<file path="config.mk">
export PLATFORM = asap7
export DESIGN_NAME = timer_dev
export DESIGN_NICKNAME = d
export VERILOG_FILES = /design/src/rtl/timer_dev.sv
export SDC_FILE = /design/constraint.sdc
export NUM_CORES = 1
export LEC_CHECK = 0
export BUFFER_PORTS_ARGS = -buffer_cell BUFx2_ASAP7_75t_R
export CORE_ASPECT_RATIO = 0.9
export CORE_MARGIN = 1.5
export CORE_UTILIZATION = 51
export CORNER = WC
export CTS_CLUSTER_SIZE = 28
export DETAILED_ROUTE_END_ITERATION = 10
export HOLD_SLACK_MARGIN = 6.0
export PLACE_DENSITY = 0.72
export REMOVE_ABC_BUFFERS = 1
export SLEW_MARGIN = 20
export SYNTH_ARGS = -nofsm -noshare
export SYNTH_HDL_FRONTEND = slang
export SYNTH_SLANG_ARGS = --single-unit
</file>
<file path="constraint.sdc">
# times in ps, capacitances in fF
create_clock -name clk -period 540 [get_ports clk]
set_input_delay 27 -clock clk [delete_from_list [all_inputs] [get_ports clk]]
set_output_delay 27 -clock clk [all_outputs]
set_load 10 [all_outputs]
</file>
<file path="src/rtl/timer_dev.sv">
// Memory-mapped countdown timer on the CPU data bus: CTRL/PRESET/COUNT registers
// in a 16-byte window, one decrement per clock, registered irq on expiry.
module timer_dev #(
  parameter logic [31:0] BASE_ADDR = 32'h0000_7F00
) (
  input  logic        clk,
  input  logic        reset,
  input  logic [31:0] memaddr,
  input  logic [31:0] memdata,
  input  logic        memwrite,
  output logic [31:0] memout,
  output logic        irq
);

  typedef enum logic [1:0] {S_IDLE, S_LOAD, S_CNT, S_INT} state_t;

  state_t      state_q, state_d;
  logic [3:0]  ctrl_q, ctrl_d;
  logic [31:0] preset_q, preset_d;
  logic [31:0] count_q, count_d;
  logic        irq_q, irq_d;

  logic        hit;
  logic [1:0]  off;
  logic        wr_ctrl;
  logic        wr_preset;
  logic        reload_mode;
  logic        unused_addr_bits;

  assign hit              = (memaddr[31:4] == BASE_ADDR[31:4]);
  assign off              = memaddr[3:2];
  assign wr_ctrl          = memwrite & hit & (off == 2'd0);
  assign wr_preset        = memwrite & hit & (off == 2'd1);
  assign reload_mode      = (ctrl_q[2:1] == 2'b01);
  assign unused_addr_bits = ^memaddr[1:0];

  always_comb begin
    memout = 32'h0;
    if (hit) begin
      case (off)
        2'd0:    memout = {28'b0, ctrl_q};
        2'd1:    memout = preset_q;
        2'd2:    memout = count_q;
        default: memout = 32'h0;
      endcase
    end
  end

  always_comb begin
    state_d  = state_q;
    count_d  = count_q;
    ctrl_d   = wr_ctrl ? memdata[3:0] : ctrl_q;
    preset_d = wr_preset ? memdata : preset_q;
    case (state_q)
      // A same-edge CTRL store enabling the timer starts the load immediately.
      S_IDLE: if (ctrl_d[0]) state_d = S_LOAD;
      S_LOAD: begin
        count_d = preset_q;
        state_d = S_CNT;
      end
      S_CNT: begin
        if (ctrl_q[0]) begin
          if (count_q > 32'd1) begin
            count_d = count_q - 32'd1;
          end else begin
            count_d = 32'h0;
            state_d = S_INT;
            // One-shot expiry disarms EN unless software stores CTRL on this edge.
            if (!reload_mode && !wr_ctrl) ctrl_d[0] = 1'b0;
          end
        end
      end
      S_INT: begin
        if (reload_mode)  state_d = S_LOAD;
        else if (wr_ctrl) state_d = S_IDLE;
      end
      default: state_d = S_IDLE;
    endcase
    irq_d = (state_d == S_INT) & ctrl_d[3];
  end

  always_ff @(posedge clk or negedge reset) begin
    if (!reset) begin
      state_q  <= S_IDLE;
      ctrl_q   <= 4'h0;
      preset_q <= 32'h0;
      count_q  <= 32'h0;
      irq_q    <= 1'b0;
    end else begin
      state_q  <= state_d;
      ctrl_q   <= ctrl_d;
      preset_q <= preset_d;
      count_q  <= count_d;
      irq_q    <= irq_d;
    end
  end

  assign irq = irq_q;

endmodule
</file>
==> results of run 1 <==
[per-stage QoR]
stage | util | TNS [ps] | worst slack [ps] | hold WS, ps | area, µm²
finish | 0.6647 | 0 | 49.44 | 12.31 | 87.22
global placement | 0.6097 | 0 | 62.16 | 63.09 | 80.00
detailed placement | 0.6097 | 0 | 58.43 | 63.53 | 80.00
global route | 0.6647 | 0 | 31.31 | 7.809 | 87.22
CTS | 0.6641 | 0 | 53.10 | 9.844 | 87.14
floorplan | - | -7153 | -190.8 | -1.248 | 67.97
[routing by layer]
layer | wire length [µm] | global-route usage | vias up | share of wire
M7 | 0 | 0 | - | 0
M6 | 0 | 0 | 0 | 0
M5 | 75 | 0.03446 | 0 | 0.047
M4 | 182 | 0.02615 | 74 | 0.11
M3 | 761 | 0.1814 | 404 | 0.48
M2 | 571 | 0.2087 | 3076 | 0.36
M1 | - | - | 2177 | -
[cells by family (layout without fill, tap and decap cells)]
family | after synthesis | count (layout) | share of synthesized area
buffers and inverters | 65 | 235 | 0.06302
AND/OR/NAND/NOR | 192 | 192 | 0.2615
other | 1 | 71 | 0.0006409
AO/OA/AOI/OAI | 167 | 167 | 0.2687
flip-flops | 71 | 71 | 0.3944
XOR/XNOR | 5 | 5 | 0.01175
[final timing paths]
check	startpoint	endpoint	slack (ps)	cells past startpoint
setup / recovery	count_q[7]$_DFFE_PN0P_	count_q[6]$_DFFE_PN0P_	49	6
hold / removal	memdata[10]	preset_q[10]$_DFFE_PN0P_	12	4
setup reg to reg	count_q[7]$_DFFE_PN0P_	count_q[6]$_DFFE_PN0P_	49	6
hold reg to reg	count_q[23]$_DFFE_PN0P_	count_q[23]$_DFFE_PN0P_	93	1
max in group asynchronous	reset	count_q[11]$_DFFE_PN0P_	473	4
min in group asynchronous	reset	preset_q[18]$_DFFE_PN0P_	15	4
[layout make-up]
type                       count  share of cell area
clock buffer                  16             0.02558
timing repair buffer         197              0.1683
inverter                      22             0.01103
tie                           71             0.03561
sequential                    71              0.3086
multi-input combinational    364              0.4241
tap                           80             0.02675
[state kept, by name, indices dropped and copies added (netlist names)]
register and count:
ctrl_q 4, state_q 2, count_q 32, preset_q 32
irq 1
[synthesized netlist by cell type, drive strengths merged, types with 2 or more instances]
cell type	n	area (µm²)
OR2	6	0.5249
XOR2	4	0.6415
AO22	2	0.2624
AND4	20	2.085
BUF	43	3.339
AO21	77	6.751
OA22	32	4.666
AND2	16	1.400
DFFASRHQN	71	26.91
AO32	16	1.866
OR4	7	0.7144
OA211	2	0.2333
INV	22	0.9623
NOR2	82	7.173
AND5	6	0.6998
AND3	18	1.589
AOI21	15	1.750
NAND2	28	2.449
NAND3	2	0.3208
OAI21	5	0.5832
NOR3	2	0.4520
OAI22	2	0.2916
OR3	5	0.4374
OA21	13	1.327
[critical path: cells and delay by family (launching register included)]
kind                   cells  cell delay (ps)
and+or+nand+nor            2              167
AOI/OAI and AO/OA          3              136
DFF                        1              113
buffers and inverters      1               66
[power groups by stage]
stage / registers, mW / clock network [mW] / logic [mW]
after global placement: 0.0866 / 0 / 0.0201
after floorplan: 0.0866 / 0 / 0.0102
after CTS: 0.0840 / 0.104 / 0.0266
final: 0.0840 / 0.104 / 0.0269
after global routing: 0.0839 / 0.108 / 0.0284
after detailed placement: 0.0866 / 0 / 0.0202
==> flow_metrics.tcl, run 1 <==
set metrics [dict create \
    cp-end-kind "flip-flop" \
    cts_hold_buf 66 \
    comb_power_share 0.125 \
    ant_nets 0 \
    final-setup-viol-count 0 \
    outcome "finished, final reports clean" \
    clock_skew_ps 6.596 \
    wl_per_cell_um 1.937 \
    p_seq_frac 0.392 \
    crit_path_cell_trace "AND4x1 > AND5x1 > AOI21x1 > BUFx3 > OA21x2 > AO21x1" \
    yosysUniqueCellTypes 35 \
    layout_common_cells "BUFx2 (191), NOR2x1 (82), AO21x1 (76), DFFASRHQNx1 (71), TIEHIx1 (71)" \
    clk_pin_slew_ps 35 \
    drc 0 \
    slew_headroom 0.4928 \
    post-dp-hpwl_um 1121 \
    grt_pass1_vias 5436 \
    synthesis.area_um2 68.25 \
    synth_ff_type "DFFASRHQNx1" \
    min_period_ps 490.6 \
    ys_ff_latch 71 \
    finalPower_mw 0.2145 \
    drv_slew 0 \
    ctsHtreeMaxLevel 3 \
    cts_root_buf "BUFx4" \
    cp_slowest_cell "DFFASRHQNx1" \
    overflow 0 \
    power.switching_mw 0.05502 \
    clk_path_buf_depth 2 \
    sw_frac_of_total 0.2566 \
    die_h_um 13.97 \
    cts_tree "built" \
    finalCritPeriodShare 0.9084 \
    fmax_ghz 2.038 \
    drive_gt1_frac 0.3981 \
    die_w_um 15.19 \
    io-pin-count 100 \
    syn_inst 501 \
    viasPerCell 6.981 \
    grt_pass1_wl_um 2580 \
    cts_setup_buffers 0 \
    fillCellCount 737 \
    critPathKind "reg -> reg" \
    fin_cells 821 \
    grt_max_degree 64 \
    dp_cells 738 \
    ys_async_sr_fraction 1.000 \
    clk_latency_ps 93 \
    rows 40 \
    layout.area.seq_um2 26.91 \
    rsz0062_at_grt "no" \
    areaGrowthSynthToFinish_pct 27.79 \
    dieArea_um2 212.3 \
    clock-sinks 71 \
    seq_area_frac_synth 0.3944 \
    vias 5731 \
    power.density_nw_per_um2 2459 \
    clock_power_share 0.483 \
    wirelength_um 1590 \
    leakage_nw 1094 \
    worstMarginPinSlew_ps 162.3 \
    first_pass_iters 4 \
    critical_path_required_ps 626 \
    start_util 0.5201 \
    cp_max_fo 15 \
    port_buffers 97 \
    multi_input_area_um2 36.99 \
    first_iter_violations 183 \
    max_cap_viol_count 0 \
    hold_path_class "in -> reg" \
    ys.warnings.count 1 \
    final_common_cell "BUFx2" \
    insertedDiodeCount 0 \
    finalWeightedCongestion 0.5431 \
    core_area_um2 131.2 \
    vdd_drop_max_mv 1.097 \
    slowest_delay_ps 113 \
    grt_usage 0.09205 \
    cp-start-kind "flip-flop" \
    cp_data_arrival_time_ps 577 \
    p_int_mw 0.1584 \
    hold_viol 0 \
    layout.nets 803 \
    syn_area_per_cell_um2 0.1362 \
    numCtsBuffers 9 \
]
Note: power is estimated with default switching activity, not from simulation.
==> run 2: changes to the inputs <==
==> constraint.sdc (replaced) <==
# times in ps, capacitances in fF
create_clock -name clk -period 605 [get_ports clk]
set_input_delay 30.25 -clock clk [delete_from_list [all_inputs] [get_ports clk]]
set_output_delay 30.25 -clock clk [all_outputs]
set_load 10 [all_outputs]
==> run 2 against run 1 <==
  * First-iteration DRC count shrank 21%
  * Combinational power decreased by 10%
  * Non-clock buffer count down 10
  * Critical path type unchanged
  * Core utilization decreased by 0.90 points
==> flow_metrics.tcl, run 2 (synthesis gave the netlist of run 1 again) <==
set metrics [dict create \
    start_util 0.5201 \
    drive_gt1_frac 0.3899 \
    grt_usage 0.09413 \
    insertedDiodeCount 0 \
    cts_root_buf "BUFx4" \
    fmax_ghz 1.830 \
    first_iter_violations 145 \
    dieArea_um2 212.3 \
    die_w_um 15.19 \
    layout.nets 793 \
    grt.busiest_layer "M2" \
    post-dp-hpwl_um 1094 \
    hold_path_class "in -> reg" \
    cp-start-kind "flip-flop" \
    finalCritPeriodShare 0.9031 \
    viasPerCell 6.946 \
    use_m3 0.1815 \
    finalWeightedCongestion 0.5315 \
    reg_top3 "count_q (32), preset_q (32), ctrl_q (4)" \
    r2r_setup_slack_ps 59 \
    port_buffers 97 \
    grt_use_m4 0.02485 \
    min_period_ps 546.4 \
    utilization 0.6557 \
    areaGrowthSynthToFinish_pct 26.06 \
    die_h_um 13.97 \
    overflow 0 \
    slew_headroom 0.3707 \
    ant_nets 0 \
    grt_pass1_vias 5456 \
    cts_setup_buffers 0 \
    ctsHtreeMaxLevel 3 \
    leakage_nw 1065 \
    min_from "memdata[4]" \
    power.density_nw_per_um2 2101 \
    layout_common_cells "BUFx2 (183), NOR2x1 (82), AO21x1 (76), DFFASRHQNx1 (71), TIEHIx1 (71)" \
    final_common_cell "BUFx2" \
    rr_startpoint "count_q[1]$_DFFE_PN0P_" \
    clk_latency_ps 94 \
    layout.area.seq_um2 26.91 \
    clk_path_buf_depth 2 \
    critical_path_required_ps 671 \
    drv_slew 0 \
    final-setup-viol-count 0 \
    numCtsBuffers 9 \
    wirelength_um 1614 \
    vdd_drop_max_mv 1.014 \
    dp_cells 729 \
    clock-sinks 71 \
    cts_tree "built" \
    cp_data_arrival_time_ps 612 \
    critPathLaunch "count_q[1]$_DFFE_PN0P_" \
    fin_cells 811 \
    worstMarginPinSlew_ps 201.4 \
    clock_skew_ps 6.517 \
    cp-end-kind "flip-flop" \
    r2r_cells 6 \
    r2r_end "count_q[28]$_DFFE_PN0P_" \
    max_cap_viol_count 0 \
    grt_pass1_wl_um 2602 \
    wl_per_cell_um 1.990 \
    fillCellCount 711 \
    hold_viol 0 \
    grt_max_degree 64 \
    first_pass_iters 4 \
    vias 5633 \
    outcome "finished, final reports clean" \
    cp_max_fo 8 \
    clk_pin_slew_ps 36 \
    core_area_um2 131.2 \
    grtUsagem2 0.2146 \
    drc 0 \
    min_path_cells 4 \
    multi_input_area_um2 36.99 \
    io-pin-count 100 \
    critPathKind "reg -> reg" \
    rows 40 \
    min_to "preset_q[4]$_DFFE_PN0P_" \
    rsz0062_at_grt "no" \
]
==> run 2: cell types whose count changed in the layout (fill, tap and decap cells not counted), sizes merged <==
cell	before	now
BUF	213	200
INV	22	25
==> run 2: power breakdown <==
group	leakage (nW)	internal, mW	switching, mW
Sequential	171	0.0748	0.0000000575
Clock	33.6	0.0415	0.0401
Combinational	860	0.0121	0.0112
==> run 2: how the worst max path moves through the flow <==
stage | endpoint | depth (start not counted) | slack [ps]
3_3_place_gp | count_q[28]$_DFFE_PN0P_ | 6 | 73
2_1_floorplan | preset_q[0]$_DFFE_PN0P_ | 6 | -129
5_1_grt | count_q[28]$_DFFE_PN0P_ | 6 | 42
3_5_place_dp | count_q[28]$_DFFE_PN0P_ | 6 | 65
6_report | count_q[28]$_DFFE_PN0P_ | 6 | 59
4_1_cts | count_q[28]$_DFFE_PN0P_ | 6 | 61
==> run 2: area by class of cell <==
class / instances / share of cell area
Tie cell: 71 / 0.03610
Multi-Input combinational cell: 364 / 0.4299
Clock buffer: 13 / 0.01915
Inverter: 22 / 0.01118
Sequential cell: 71 / 0.3128
Clock inverter: 3 / 0.003220
Timing Repair Buffer: 187 / 0.1605
Tap cell: 80 / 0.02711
==> run 2: repair_timing <==
action | CTS | global route
hold buffers | 66 | 0
setup endpoints to repair | 0 | 0
hold endpoints to repair | 83 | 0
==> run 2: metal layers <==
layer | part of all wire | wire (µm)
M2 | 0.36 | 587
M3 | 0.47 | 762
M4 | 0.11 | 174
M5 | 0.055 | 89
M6 | 0 | 0
M7 | 0 | 0
==> run 2: worst max-delay path, cell delays in order, from the launching register on <==
cell and delay [ps]:
DFFASRHQNx1 125, AND4x2 92, AND4x1 92, AND4x2 84, AND5x1 66, AO21x1 27, AO21x2 31
==> run 2: stage by stage <==
stage	setup slack [ps]	power [mW]	TNS, ps	hold WS (ps)	cell area [µm²]
global placement	72.88	0.09540	0	66.38	79.20
detailed placement	65.40	0.09549	0	66.97	79.20
global route	42.07	0.1868	0	6.466	86.04
floorplan	-129.0	0.08647	-4137	2.002	67.97
CTS	61.00	0.1818	0	10.64	86.04
finish	58.62	0.1808	0	13.80	86.04
==> run 3: changes to the inputs <==
==> constraint.sdc (replaced) <==
# times in ps, capacitances in fF
create_clock -name clk -period 630 [get_ports clk]
set_input_delay 31.5 -clock clk [delete_from_list [all_inputs] [get_ports clk]]
set_output_delay 31.5 -clock clk [all_outputs]
set_load 10 [all_outputs]
==> run 3 against run 2 <==
  * Sequential power is 3.9% lower
  * Setup slack better by 22 ps
  * Fmax is 0.49% lower
  * Global-route usage is 0.29 points lower
  * Clock skew is 0.73 ps lower
  * Clock power is 14% lower
  * Total power is 8.3% lower
  * Largest power group is now sequential cells
  * Highest routed layer unchanged
==> flow_metrics.tcl, run 3 (synthesis gave the netlist of run 1 again) <==
set metrics [dict create \
    cp-start-kind "flip-flop" \
    drc 0 \
    r2r_cells 6 \
    final-setup-viol-count 0 \
    vdd_drop_max_mv 1.080 \
    dieArea_um2 212.3 \
    r2r_setup_slack_ps 81 \
    power.density_nw_per_um2 1938 \
    ant_nets 0 \
    cts_root_buf "BUFx4" \
    worstMarginPinSlew_ps 196.8 \
    min_to "preset_q[4]$_DFFE_PN0P_" \
    clk_latency_ps 92 \
    critPathKind "reg -> reg" \
    outcome "finished, final reports clean" \
    first_iter_violations 166 \
    overflow 0 \
    setup_ws_ps 80.94 \
    fin_cells 806 \
    fmax_ghz 1.821 \
    cts_tree "built" \
    dp_cells 723 \
    fin_area_um2 85.51 \
    hold_viol 0 \
    clk_path_buf_depth 2 \
    wl_per_cell_um 1.939 \
    start_util 0.5201 \
    grt_pass1_vias 5447 \
    utilization 0.6517 \
    dp_slack_ps 90.42 \
    final_common_cell "BUFx2" \
    leakage_nw 1055 \
    io-pin-count 100 \
    wl_m3_um 741 \
    ctsHtreeMaxLevel 3 \
    holdWs_ps 16.98 \
    setup_tns_ps 0 \
    vias 5669 \
    areaGrowthSynthToFinish_pct 25.29 \
    die_h_um 13.97 \
    layout.nets 789 \
    grt_max_degree 64 \
    grt_pass1_wl_um 2555 \
    critical_path_required_ps 693 \
    layout_common_cells "BUFx2 (182), NOR2x1 (82), AO21x1 (76), DFFASRHQNx1 (71), TIEHIx1 (71)" \
    finalCritPeriodShare 0.8715 \
    cp_max_fo 8 \
    max_cap_viol_count 0 \
    r2r_end "count_q[28]$_DFFE_PN0P_" \
    rsz0062_at_grt "no" \
    min_path_cells 4 \
    drv_slew 0 \
    numCtsBuffers 9 \
    drive_gt1_frac 0.3857 \
    viasPerCell 7.033 \
    clock-sinks 71 \
    min_period_ps 549.1 \
    insertedDiodeCount 0 \
    hold_path_class "in -> reg" \
    reg_top3 "count_q (32), preset_q (32), ctrl_q (4)" \
    die_w_um 15.19 \
    placed_area_um2 78.82 \
    post-dp-hpwl_um 1064 \
    first_pass_iters 2 \
    wl_m2_um 577 \
    clock_skew_ps 5.790 \
    grt_usage 0.09126 \
    m4_length_um 161 \
    cp-end-kind "flip-flop" \
    port_buffers 97 \
    rows 40 \
    finalPower_mw 0.1658 \
    slew_headroom 0.3850 \
    cts_hold_buf 67 \
    wirelength_um 1563 \
    cts_setup_buffers 0 \
    clk_pin_slew_ps 33 \
    rr_startpoint "count_q[1]$_DFFE_PN0P_" \
    cp_data_arrival_time_ps 612 \
    min_from "memdata[4]" \
    core_area_um2 131.2 \
    finalWeightedCongestion 0.5391 \
]
run 3: cell count changes in the layout (fill, tap and decap cells not counted):
cell,previous run,this run
BUFx6f,0,2
BUFx10,1,0
BUFx8,4,3
INVx6,1,0
BUFx3,2,1
INVx3,1,0
BUFx2,183,182
INVx4,1,0
run 3: critical path, cell delays in order (launching register included):
cell         delay [ps]
DFFASRHQNx1         124
AND4x2               93
AND4x1               93
AND4x2               84
AND5x1               67
AO21x1               26
AO21x2               30
run 3: per-layer routing:
metal,track usage,part of all wire
M6,0,0
M2,0.2083,0.37
M7,0,0
M5,0.03869,0.052
M3,0.1760,0.47
M4,0.02522,0.10
run 3: layout make-up:
class                           count  area [µm²]
Timing Repair Buffer              183       13.54
Fill cell                         732       45.71
Sequential cell                    71       26.91
Multi-Input combinational cell    364       36.99
Inverter                           22      0.9623
Clock buffer                       15       1.662
Tap cell                           80       2.333
Tie cell                           71       3.106
run 3: how the worst max path moves through the flow:
stage	from	cells past startpoint	end
floorplan	memaddr[14]	6	preset_q[0]$_DFFE_PN0P_
CTS	count_q[1]$_DFFE_PN0P_	6	count_q[28]$_DFFE_PN0P_
finish	count_q[1]$_DFFE_PN0P_	6	count_q[28]$_DFFE_PN0P_
detailed placement	count_q[4]$_DFFE_PN0P_	6	count_q[28]$_DFFE_PN0P_
global route	count_q[1]$_DFFE_PN0P_	6	count_q[28]$_DFFE_PN0P_
global placement	count_q[1]$_DFFE_PN0P_	6	count_q[28]$_DFFE_PN0P_
run 3: power by group:
part	switching, mW	total (mW)	internal, mW
clock	0.0343	0.0704	0.0361
sequential	0.0000000570	0.0721	0.0720
combinational	0.0107	0.0232	0.0117
